## config.mk

```make
export PLATFORM = asap7
export DESIGN_NAME = alu_issue_queue
export DESIGN_NICKNAME = d
export VERILOG_FILES = /design/src/rtl/alu_issue_queue.sv
export SDC_FILE = /design/constraint.sdc
export NUM_CORES = 1
export LEC_CHECK = 0
export ABC_AREA = 0
export BUFFER_PORTS_ARGS = -buffer_cell BUFx2_ASAP7_75t_R
export CORE_MARGIN = 1.5
export CORE_UTILIZATION = 44
export CORNER = BC
export DETAILED_ROUTE_END_ITERATION = 8
export GPL_ROUTABILITY_DRIVEN = 0
export PLACE_DENSITY_LB_ADDON = 0.3
export SYNTH_ARGS = -nofsm -noshare
export SYNTH_HDL_FRONTEND = slang
export SYNTH_SLANG_ARGS = --single-unit
```

## constraint.sdc

```tcl
# times in ps, capacitances in fF
create_clock -name clk -period 200 [get_ports clk]
set_input_delay 10 -clock clk [delete_from_list [all_inputs] [get_ports clk]]
set_output_delay 10 -clock clk [all_outputs]
set_load 0.5 [all_outputs]
```

## src/rtl/alu_issue_queue.sv

```systemverilog
// ---------------------------------------------------------------------------
// alu_issue_queue
//   Command FIFO plus result register wrapped around an external 8-bit
//   combinational ALU. Commands {A, B, sel} arrive on a valid/ready
//   handshake and are buffered in a DEPTH-entry FIFO. The FIFO head drives
//   the ALU directly. On issue, the ALU result and flags are captured in a
//   result register, which is offered downstream on a valid/ready handshake.
//
// Ports
//   clk, rst                 clock, synchronous active-high reset
//   in_valid/in_ready        upstream command handshake
//   in_a, in_b, in_sel       command operands and op select
//   alu_a, alu_b, alu_sel    FIFO head to the ALU (zero when empty)
//   alu_out, alu_zero,
//   alu_carry                ALU result and flags
//   res_valid/res_ready      downstream result handshake
//   res_data, res_zero,
//   res_carry                registered result; carry only kept for ADD/SUB
//   count                    current FIFO occupancy
// ---------------------------------------------------------------------------
module alu_issue_queue #(
  parameter int DEPTH = 4,
  parameter int W     = 8
) (
  input  logic                     clk,
  input  logic                     rst,
  input  logic                     in_valid,
  output logic                     in_ready,
  input  logic [W-1:0]             in_a,
  input  logic [W-1:0]             in_b,
  input  logic [2:0]               in_sel,
  output logic [W-1:0]             alu_a,
  output logic [W-1:0]             alu_b,
  output logic [2:0]               alu_sel,
  input  logic [W-1:0]             alu_out,
  input  logic                     alu_zero,
  input  logic                     alu_carry,
  output logic                     res_valid,
  input  logic                     res_ready,
  output logic [W-1:0]             res_data,
  output logic                     res_zero,
  output logic                     res_carry,
  output logic [$clog2(DEPTH):0]   count
);

  localparam int AW = $clog2(DEPTH);
  localparam int EW = 2 * W + 3;
  localparam logic [AW:0] DEPTH_CNT = (AW + 1)'(DEPTH);

  // FIFO storage, entry layout {a, b, sel}
  logic [EW-1:0] mem_q [DEPTH];

  logic [AW-1:0] wr_ptr_q, wr_ptr_d;
  logic [AW-1:0] rd_ptr_q, rd_ptr_d;
  logic [AW:0]   count_q,  count_d;

  logic          res_valid_q, res_valid_d;
  logic [W-1:0]  res_data_q,  res_data_d;
  logic          res_zero_q,  res_zero_d;
  logic          res_carry_q, res_carry_d;

  logic          empty;
  logic          push;
  logic          issue;
  logic [EW-1:0] head;
  logic [W-1:0]  head_a;
  logic [W-1:0]  head_b;
  logic [2:0]    head_sel;

  assign empty    = (count_q == '0);
  // Full is judged from state only: a pop in the same cycle does not open a slot.
  assign in_ready = (count_q < DEPTH_CNT);
  assign push     = in_valid & in_ready;
  assign issue    = ~empty & (~res_valid_q | res_ready);

  assign head     = mem_q[rd_ptr_q];
  assign head_a   = head[EW-1 -: W];
  assign head_b   = head[W+2 -: W];
  assign head_sel = head[2:0];

  // Stale storage is masked so the ALU sees zeros while the queue is empty.
  assign alu_a   = empty ? '0 : head_a;
  assign alu_b   = empty ? '0 : head_b;
  assign alu_sel = empty ? 3'b000 : head_sel;

  always_ff @(posedge clk) begin
    if (push) begin
      mem_q[wr_ptr_q] <= {in_a, in_b, in_sel};
    end
  end

  always_comb begin
    wr_ptr_d = wr_ptr_q;
    rd_ptr_d = rd_ptr_q;
    count_d  = count_q;
    if (push) begin
      wr_ptr_d = wr_ptr_q + AW'(1);
    end
    if (issue) begin
      rd_ptr_d = rd_ptr_q + AW'(1);
    end
    case ({push, issue})
      2'b10:   count_d = count_q + (AW + 1)'(1);
      2'b01:   count_d = count_q - (AW + 1)'(1);
      default: count_d = count_q;
    endcase
  end

  always_comb begin
    res_valid_d = res_valid_q;
    res_data_d  = res_data_q;
    res_zero_d  = res_zero_q;
    res_carry_d = res_carry_q;
    if (issue) begin
      res_valid_d = 1'b1;
      res_data_d  = alu_out;
      res_zero_d  = alu_zero;
      // Carry only has meaning for ADD (000) and SUB (001).
      res_carry_d = alu_carry & (head_sel[2:1] == 2'b00);
    end else if (res_valid_q & res_ready) begin
      res_valid_d = 1'b0;
    end
  end

  always_ff @(posedge clk) begin
    if (rst) begin
      wr_ptr_q    <= '0;
      rd_ptr_q    <= '0;
      count_q     <= '0;
      res_valid_q <= 1'b0;
      res_data_q  <= '0;
      res_zero_q  <= 1'b0;
      res_carry_q <= 1'b0;
    end else begin
      wr_ptr_q    <= wr_ptr_d;
      rd_ptr_q    <= rd_ptr_d;
      count_q     <= count_d;
      res_valid_q <= res_valid_d;
      res_data_q  <= res_data_d;
      res_zero_q  <= res_zero_d;
      res_carry_q <= res_carry_d;
    end
  end

  assign res_valid = res_valid_q;
  assign res_data  = res_data_q;
  assign res_zero  = res_zero_q;
  assign res_carry = res_carry_q;
  assign count     = count_q;

endmodule
```

* Word level (Yosys, flattened, before mapping)
Memories as Yosys holds them, arrays and structs flattened. A register that Yosys moved wholly into a read port is not among the register bits.
Index checks and enable logic that the tools add are counted.
** Storage, ports and cells
- Word-level logic and storage cells :: 36
- Bits in read-only memories :: 0
- Memory bits (writable) :: 76
- Bits of input ports :: 33
- Memories kept :: 1
- Output and inout port bits :: 34
- Register bits after elaboration :: 18
- Bits in latches :: 0
** Memories
- mem_q :: depth 4, width 19, read ports 1, clocked after memory_dff 1, write ports 1, line 51 : logic [EW-1:0] mem_q [DEPTH];
** Cells by class
- $add $sub $neg :: 4
- Divide/modulo/power cells :: 0
- Bitwise operators :: 7
- Shift operators :: 0
- Muxes and demuxes :: 10
- Magnitude comparators :: 1
- Eq/ne operators :: 2
- Reductions and logical operators :: 4
- Multipliers :: 0
** Operator list (number)
- two-way mux 8 bit :: 2
- one-hot mux 3 bit (2 select lines) :: 1
- adder 2 x 1 -> 2 bit (second input constant) :: 2
- AND 1 bit :: 4
- two-way mux 1 bit :: 4
- two-way mux 2 bit :: 2
- nonzero test 2 bit :: 2
- adder 3 x 1 -> 3 bit (second input constant) :: 1
- zero test 3 bit :: 1
- less-than comparator 3 bit (second input constant) :: 1
- two-way mux 3 bit :: 1
- subtractor 3 x 1 -> 3 bit (second input constant) :: 1
- == test 2 x 1 -> 1 bit (second input constant) :: 1
- == test 2 bit (second input constant) :: 1
- zero test 2 bit :: 1
- inverter 1 bit :: 2
- OR 1 bit :: 1

* Longest topological paths before layout
Gate-level depths: netlist of run 1.
- Depth after elaboration :: 5
- Mapped depth :: 6
- Depth with buffers taken out :: 4

* Least setup slack after synthesis of run 1
No wires, ideal clock.
- Kind :: register to register
- Start :: register wr_ptr_q[0]
- End :: memory mem_q[3][1] (netlist name)
- Data arrival time :: 140.3 ps
- Library setup time :: 15.1 ps
- Required time :: 184.9 ps
- Clock period less this slack :: 155.3 ps
- Slack :: 44.7 ps
- Cell stages (with the launch flop) :: 6
- Path through :: DFFHQNx1 > INVx2 > AND4x1 > BUFx6f > BUFx2 > OA21x2
** RTL lines
- start, declared :: line 53 : logic [AW-1:0] wr_ptr_q, wr_ptr_d;
- start signal, assigned :: line 135 : wr_ptr_q <= wr_ptr_d;
- end, declared :: line 51
Straight into the memory's write port.

==> impl_metrics.json, run 1 <==
{
  "utilization": 0.573,
  "path_buf_inv": 3,
  "dpl_cell_area_um2": 68.3,
  "grt_max_degree": 51,
  "cp.required_ps": 190,
  "setup_viol": 19,
  "cp_cell_sequence": "BUFx6f > BUFx12f > NAND2x1 > OA211x2 > OA21x2 > BUFx2",
  "hp-class": "in -> reg",
  "clock_path_buffers": 2,
  "fin_hold_ws_ps": 1.06,
  "internal_power_mw": 2.19,
  "initial_utilization": 0.454,
  "final_cell_mix": "BUFx2 (160), DFFHQNx1 (94), AO21x1 (83)",
  "fin_nets": 684,
  "cts_sinks": 96,
  "start_kind": "register",
  "synth-seq-cells": 96,
  "vias": 4609,
  "critPathKind": "reg -> out",
  "yosys-top-cells-area": "DFFHQNx1 (44%), AO21x1 (12%), NOR2x1 (11%)",
  "hold_violations": 0,
  "die_h_um": 15.0,
  "clk_pin_slew_ps": 21,
  "p_sw_frac": 0.308,
  "p_clk_frac": 0.149,
  "p_leak_nw": 50.5,
  "cp.arrival_ps": 201,
  "synth_nets": 523,
  "cts_tree": "built",
  "synth_cell_types": 24,
  "grt_pass1_wl_mm": 2.01,
  "drv_slew": 0,
  "failed_checks": "setup timing",
  "hpwlAfterDp_um": 787,
  "insertion_delay_ps": 48,
  "syn2layout_area_growth_pct": 26.0,
  "synth_top_area_share": 0.445,
  "worst_pin_slew_ps": 85.6,
  "p_switching_mw": 0.974,
  "slew_headroom": 0.732,
  "p_seq_frac": 0.423,
  "min_period_ps": 211,
  "cts_buffers": 9,
  "vdd_drop_max_uv": 10500,
  "synth_area_um2": 63.0,
  "htreeDepth": 3,
  "grtUsageTotal": 0.0671,
  "rsz0062_at_grt": "yes",
  "grt_pass1_vias": 4500,
  "fin_worst_skew_ps": 2.83,
  "dr.pass1.iters": 4,
  "fin_crit_sh": 1.05,
  "via_per_inst": 6.21,
  "wl_per_cell_um": 1.70,
  "ys_warn_count": 1,
  "comb_power_share": 0.428,
  "first_iter_violations": 55,
  "cp_max_fo": 26,
  "die_area_um2": 224,
  "yosys_most_used_dff": "DFFHQNx1",
  "dieWidth_um": 15.0,
  "dp_slack_ps": 19.4,
  "yosysSeqAreaShare": 0.445,
  "clock.fmax_ghz": 4.75,
  "diodes": 0,
  "placementRows": 43,
  "final_common_cell": "BUFx2",
  "fin_tns_setup_ps": -146,
  "worst_setup_path_end_kind": "output pin",
  "port_buffers": 66,
  "cellPowerDensity_mw_per_mm2": 39900,
  "grt_overflow": 0,
  "synth.largest_area_cell": "DFFHQNx1",
  "stdcell_count": 742,
  "synthCells": 490,
  "place_inst": 621,
  "power_mw": 3.16,
  "fp.coreArea_um2": 139,
  "boundaryPins": 67,
  "wl_mm": 1.27,
  "critPathSlowestCell": "DFFHQNx2",
  "final_layout_size_suffix_gt1_frac": 0.439,
  "finish.instance_area_um2": 79.3,
  "maxCapViolations": 0,
  "antenna_left": 0,
  "clockRootBuffer": "BUFx4",
  "status": "complete, but fails checks",
  "syn_avg_cell_area_um2": 0.128,
  "setup_slack_ps": -10.6,
  "async_flop_share": 0,
  "path_delay_family": "buffers and inverters",
  "drc": 0,
  "crit_path_max_incr_delay_ps": 47
}
-- power groups by stage --
stage / registers [mW] / clock network (mW) / logic [mW]
after floorplan: 1.35 / 0 / 0.992
after global placement: 1.36 / 0 / 1.18
after detailed placement: 1.36 / 0 / 1.19
after CTS: 1.33 / 0.478 / 1.28
after global routing: 1.35 / 0.495 / 1.43
final: 1.34 / 0.472 / 1.35
-- worst reg2reg max path: stages (launching register included) --
cell and delay, ps:
DFFHQNx2 46, BUFx3 21, AND4x1 40, BUFx6f 29, NOR2x1 15, AO21x1 17
BUFx2 13
-- path summary, 6_finish.rpt --
path | start | slack [ps] | end | cells past startpoint
hold reg to reg | rd_ptr_q[0] | 45 | register | 2
setup / recovery | register | -11 | alu_b[7] | 6
hold / removal | in_a[3] | 1 | mem_q[1][14] | 4
setup reg to reg | count[2] | 19 | mem_q[1][8] | 6
-- flip-flops by register name, summed over array words and instances, names as in the netlist, named ones only --
name	count
count	3
mem_q	76
rd_ptr_q	2
res_carry	1
res_data	8
res_valid	1
res_zero	1
wr_ptr_q	2
-- synth_stat cells, types with 6 or more instances --
cell and count:
DFFHQNx1 96, AO21x1 83, NOR2x1 79, INVx1 56, OA211x2 47, NAND2x1 42, OA21x2 24, BUFx2 17
AND4x1 7, BUFx3 7, BUFx6f 6
-- routing by layer --
metal | up-vias | track usage | wire length [µm]
M7 | - | 0 | 0
M4 | 60 | 0.0164 | 77
M6 | 0 | 0 | 0
M3 | 179 | 0.137 | 618
M5 | 0 | 0.0292 | 56
M1 | 1937 | - | -
M2 | 2433 | 0.144 | 512
-- kinds of logic (layout without fill, tap and decap cells) --
logic type / after synthesis / after routing / share of synthesized area
AO/OA/AOI/OAI: 156 / 156 / 0.245
AND/OR/NAND/NOR: 143 / 143 / 0.202
flip-flops: 96 / 96 / 0.445
buffers and inverters: 91 / 257 / 0.0975
XOR/XNOR: 4 / 4 / 0.0102
-- cell type report --
| cell class | instances | area, µm² |
|---|---|---|
| clock buffers | 13 | 1.69 |
| multi-input cells | 303 | 29.0 |
| fillers | 726 | 59.2 |
| inverters | 57 | 2.52 |
| repair buffers | 184 | 15.4 |
| flip-flops and latches | 96 | 28.0 |
| clock inverters | 3 | 0.248 |
| well taps | 86 | 2.51 |
-- timing repair --
item,4_1_cts,5_1_grt
setup endpoints to repair,19,19
gates cloned,0,4
pin swaps,0,9
endpoints found under the hold margin,89,1
hold buffers,97,1
resized for setup,5,14
setup buffers,1,2
Power figures use the tool's default switching activity.
==> run 2: changes to the inputs <==
--- a/config.mk
+++ b/config.mk
@@ -10,6 +10,7 @@
 export CORE_MARGIN = 1.5
 export CORE_UTILIZATION = 44
 export CORNER = BC
+export CTS_CLUSTER_DIAMETER = 5
 export DETAILED_ROUTE_END_ITERATION = 8
 export GPL_ROUTABILITY_DRIVEN = 0
 export PLACE_DENSITY_LB_ADDON = 0.3
==> constraint.sdc (replaced) <==
# times in ps, capacitances in fF
create_clock -name clk -period 210 [get_ports clk]
set_input_delay 10.5 -clock clk [delete_from_list [all_inputs] [get_ports clk]]
set_output_delay 10.5 -clock clk [all_outputs]
set_load 0.5 [all_outputs]
==> run 2 against run 1 <==
Effect of this change:
- the flow now finishes without violations
- worst setup slack better by 11 ps
- final area is 4.8% lower
- non-clock buffer count is 28 lower
- combinational power is 13% lower
- clock power is 13% lower
- via count is 4.1% lower
- critical endpoint is now alu_sel[1]
- highest routed layer unchanged
- die area stayed put
- largest cell class unchanged
- sequential power is 5% lower
- global-route usage is 0.30 points lower
==> impl_metrics.json, run 2 (synthesis results as in run 1) <==
{
  "status": "complete, no violations",
  "wl_m4_um": 72,
  "hp-class": "in -> reg",
  "antenna_left": 0,
  "wl_m3_um": 564,
  "diodes": 0,
  "clock_path_buffers": 2,
  "p_leak_nw": 44.9,
  "clock.fmax_ghz": 4.77,
  "cp.required_ps": 200,
  "vdd_drop_max_uv": 9860,
  "crit_path_max_incr_delay_ps": 47,
  "dp_slack_ps": 36.4,
  "rr_worst_depth": 6,
  "r2r_start": "wr_ptr_q[1]",
  "grt_pass1_wl_mm": 1.90,
  "drv_slew": 0,
  "r2r-end": "mem_q[2][7]",
  "critPathSlowestCell": "DFFHQNx2",
  "cp_cell_sequence": "BUFx6f > NAND2x1 > OA211x2 > NOR2x1 > NOR2x1 > BUFx2",
  "grt_max_degree": 45,
  "placementRows": 43,
  "slew_headroom": 0.737,
  "fin_nets": 656,
  "hold_path_end": "mem_q[2][17]",
  "worst_pin_slew_ps": 84.0,
  "dieWidth_um": 15.0,
  "cts_buffers": 9,
  "maxCapViolations": 0,
  "fin_worst_skew_ps": 2.76,
  "min_period_ps": 210,
  "rsz0062_at_grt": "yes",
  "fin_crit_sh": 0.999,
  "first_iter_violations": 120,
  "boundaryPins": 67,
  "largest_reg_flops": 76,
  "wl_per_cell_um": 1.63,
  "min_from": "in_a[6]",
  "drc": 0,
  "cts_tree": "built",
  "post-cts-setup-buffers": 0,
  "max_flop_register": "mem_q",
  "critPathKind": "reg -> out",
  "vias": 4422,
  "fin_hold_ws_ps": 2.50,
  "path_common_cell": "NOR2x1",
  "setup_slack_ps": 0.143,
  "via_per_inst": 6.19,
  "final_layout_size_suffix_gt1_frac": 0.409,
  "wl_mm": 1.17,
  "grt_pass1_vias": 4260,
  "final_cell_mix": "BUFx2 (146), DFFHQNx1 (94), AO21x1 (83)",
  "cts_sinks": 96,
  "hold_violations": 0,
  "wl_m2_um": 472,
  "grt_overflow": 0,
  "fp.coreArea_um2": 139,
  "syn2layout_area_growth_pct": 20.0,
  "clockRootBuffer": "BUFx4",
  "start_kind": "register",
  "cellPowerDensity_mw_per_mm2": 37700,
  "setup_viol": 0,
  "hold_depth": 4,
  "final_common_cell": "BUFx2",
  "dr.pass1.iters": 2,
  "die_h_um": 15.0,
  "rrSetupSlack_ps": 35,
  "nFillCells": 748,
  "cp_max_fo": 32,
  "die_area_um2": 224,
  "hpwlAfterDp_um": 740,
  "htreeDepth": 3,
  "worst_setup_path_end_kind": "output pin",
  "clk_pin_slew_ps": 21,
  "initial_utilization": 0.454,
  "insertion_delay_ps": 48,
  "port_buffers": 66,
  "cp.arrival_ps": 199,
  "grtUsageTotal": 0.0641
}
run 2: changes by cell type in the layout (fill, tap and decap cells not counted), moves of 2 or more:
| cell | before | now |
|---|---|---|
| NAND2x2 | 3 | 0 |
| BUFx16f | 3 | 0 |
| BUFx4f | 0 | 5 |
| BUFx2 | 160 | 146 |
| BUFx3 | 15 | 5 |
| BUFx12 | 3 | 1 |
| NAND2x1 | 39 | 42 |
run 2: cell type report:
cell class                      instances  area (µm²)  area share
Tap cell                               86        2.51      0.0332
Clock inverter                          1      0.0729    0.000965
Timing Repair Buffer                  156        11.9       0.158
Sequential cell                        96        28.0       0.371
Inverter                               57        2.52      0.0334
Multi-Input combinational cell        303        28.8       0.382
Clock buffer                           15        1.69      0.0224
run 2: how the worst max path moves through the flow:
stage / from / slack (ps) / cells past startpoint / endpoint
CTS: register / 0.8 / 5 / alu_b[6]
global placement: count[2] / 38 / 5 / rd_ptr_q[1]
floorplan: wr_ptr_q[0] / 55 / 5 / mem_q[3][1]
detailed placement: count[2] / 36 / 5 / rd_ptr_q[1]
finish: register / 0.1 / 6 / alu_sel[1]
global route: register / -4 / 5 / alu_b[6]
run 2: layer usage:
| layer | part of all wire | global-route usage |
|---|---|---|
| M2 | 0.40 | 0.137 |
| M4 | 0.062 | 0.0184 |
| M3 | 0.48 | 0.129 |
| M7 | 0 | 0 |
| M5 | 0.050 | 0.0294 |
| M6 | 0 | 0 |
run 2: through the flow:
stage	std cells	cell area (µm²)	total power, mW	setup TNS (ps)	util
finish	714	75.6	2.85	0	0.545
global route	714	75.6	2.95	-28.1	0.545
CTS	703	74.6	2.85	0	0.539
detailed placement	619	67.9	2.42	0	0.490
global placement	619	67.9	2.41	0	0.490
floorplan	490	63.0	2.23	0	-
run 2: timing repair:
item	CTS	global route
hold buffers	68	11
gates resized for setup	1	3
endpoints found under the hold margin	89	29
endpoints found under the setup margin	19	19
run 2: worst max-delay path, delay by kind of cell, from the launching register on:
family                 cells  cell delay (ps)
buffers and inverters      2               37
AND/OR/NAND/NOR            3               29
AO/OA/AOI/OAI              1               28
flip-flops                 1               47
run 2: where the power goes:
part / leakage, nW / switching [mW] / internal, mW
logic: 28.5 / 0.491 / 0.676
registers: 15.0 / 0.167 / 1.10
clock network: 1.35 / 0.222 / 0.189
total: 44.9 / 0.881 / 1.97
==> run 3: changes to the inputs <==
--- a/config.mk
+++ b/config.mk
@@ -8,11 +8,12 @@
 export ABC_AREA = 0
 export BUFFER_PORTS_ARGS = -buffer_cell BUFx2_ASAP7_75t_R
 export CORE_MARGIN = 1.5
-export CORE_UTILIZATION = 44
+export CORE_UTILIZATION = 58
 export CORNER = BC
 export CTS_CLUSTER_DIAMETER = 5
 export DETAILED_ROUTE_END_ITERATION = 8
 export GPL_ROUTABILITY_DRIVEN = 0
+export HOLD_SLACK_MARGIN = 6.0
 export PLACE_DENSITY_LB_ADDON = 0.3
 export SYNTH_ARGS = -nofsm -noshare
 export SYNTH_HDL_FRONTEND = slang
==> run 3 against run 2 <==
Effect of this change:
- the flow now finishes with violations (setup timing)
- critical endpoint is now alu_sel[2]
- via count grew 7.3%
- critical path type unchanged
- sequential share of layout area shrank 1.4 points
- critical path depth is the same
- total power grew 2.3%
- first-iteration DRC count shrank 38%
- highest routed layer unchanged
==> impl_metrics.json, run 3 (synthesis results as in run 1) <==
{
  "status": "complete, but fails checks",
  "failed_checks": "setup timing",
  "die_h_um": 13.4,
  "dr.pass1.iters": 3,
  "finish.instance_area_um2": 78.5,
  "syn2layout_area_growth_pct": 24.7,
  "cp.arrival_ps": 200,
  "grt_pass1_wl_mm": 2.01,
  "dieWidth_um": 13.4,
  "wl_per_cell_um": 1.64,
  "place_inst": 610,
  "worst_pin_slew_ps": 88.1,
  "boundaryPins": 67,
  "stdcell_count": 747,
  "p_leak_nw": 47.9,
  "start_kind": "register",
  "antenna_left": 0,
  "cts_buffers": 9,
  "die_area_um2": 180,
  "final_common_cell": "BUFx2",
  "grt_max_degree": 41,
  "diodes": 0,
  "path_buf_inv": 2,
  "first_iter_violations": 74,
  "dp_slack_ps": 30.8,
  "min_period_ps": 211,
  "maxCapViolations": 0,
  "setup_slack_ps": -0.849,
  "hpwlAfterDp_um": 745,
  "placementRows": 38,
  "htreeDepth": 3,
  "insertion_delay_ps": 50,
  "grt_pass1_vias": 4689,
  "slew_headroom": 0.725,
  "hold_violations": 0,
  "cp.required_ps": 200,
  "hp-class": "in -> reg",
  "cp_cell_sequence": "BUFx12f > NAND2x1 > OA211x2 > NOR2x1 > NOR2x1 > BUFx2",
  "cts_tree": "built",
  "path_common_cell": "NOR2x1",
  "fin_worst_skew_ps": 4.36,
  "power_mw": 2.91,
  "cp_max_fo": 40,
  "critPathSlowestCell": "DFFHQNx2",
  "dpl_cell_area_um2": 67.5,
  "fin_nets": 699,
  "clk_pin_slew_ps": 34,
  "via_per_inst": 6.35,
  "drv_slew": 0,
  "utilization": 0.738,
  "clock_path_buffers": 2,
  "clockRootBuffer": "BUFx2",
  "vias": 4744,
  "grtUsageTotal": 0.0837,
  "critPathKind": "reg -> out",
  "largest_reg_flops": 76,
  "crit_path_max_incr_delay_ps": 52,
  "vdd_drop_max_uv": 14700,
  "grt_overflow": 0,
  "cellPowerDensity_mw_per_mm2": 37100,
  "clock.fmax_ghz": 4.74,
  "worst_setup_path_end_kind": "output pin",
  "setup_viol": 2,
  "drc": 0,
  "path_delay_family": "flip-flops",
  "fp.coreArea_um2": 106,
  "wl_mm": 1.23,
  "rsz0062_at_grt": "yes",
  "final_cell_mix": "BUFx2 (192), DFFHQNx1 (93), AO21x1 (83)",
  "port_buffers": 66,
  "initial_utilization": 0.592,
  "final_layout_size_suffix_gt1_frac": 0.449,
  "fin_crit_sh": 1.00,
  "cts_sinks": 96,
  "max_flop_register": "mem_q"
}
run 3: changes by cell type in the layout (fill, tap and decap cells not counted), sizes merged:
cell	change
BUF	+41
INV	+2
run 3: final timing paths:
check | startpoint | endpoint | slack [ps] | cells after the start
worst min register to register | rd_ptr_q[0] | register | 47 | 2
worst min-delay path | res_ready | res_valid | 10 | 5
worst max register to register | count[2] | mem_q[2][9] | 27 | 6
worst max-delay path | register | alu_sel[2] | -0.8 | 6
run 3: timing repair:
| action | 4_1_cts | 5_1_grt |
|---|---|---|
| gates cloned | 0 | 2 |
| setup endpoints to repair | 19 | 19 |
| pin swaps | 1 | 1 |
| gates resized for setup | 9 | 8 |
| setup buffers | 1 | 1 |
| hold buffers | 116 | 1 |
| endpoints found under the hold margin | 90 | 1 |
run 3: power breakdown:
part,switching (mW),internal (mW),total [mW]
combinational,0.521,0.752,1.27
sequential,0.171,1.10,1.27
clock,0.236,0.131,0.367
total,0.928,1.98,2.91
run 3: per-layer routing:
metal / track usage / wire length [µm] / up-vias
M7: 0 / 0 / -
M5: 0.0327 / 50 / 0
M2: 0.178 / 454 / 2490
M1: - / - / 1967
M3: 0.175 / 619 / 234
M6: 0 / 0 / 0
M4: 0.0202 / 102 / 53
run 3: final cells by class:
cell class | count | area, µm²
Multi-Input combinational cell | 303 | 28.8
Clock inverter | 3 | 0.277
Fill cell | 521 | 27.8
Tap cell | 76 | 2.22
Clock buffer | 13 | 1.20
Timing Repair Buffer | 199 | 15.5
Sequential cell | 96 | 28.0
Inverter | 57 | 2.52
run 3: worst register-to-register path: cells and delay by family (launching register included):
kind / cells / stage delay (ps)
buf+inv: 3 / 69
simple gates: 2 / 51
flops: 1 / 48
compound gates: 1 / 17
run 3: per-stage QoR:
step / hold slack [ps] / TNS, ps
after floorplan: 14.1 / 0
after global placement: 28.6 / 0
after detailed placement: 29.4 / 0
after CTS: 7.62 / -0.151
after global routing: 6.99 / -106
final: 9.58 / -0.874
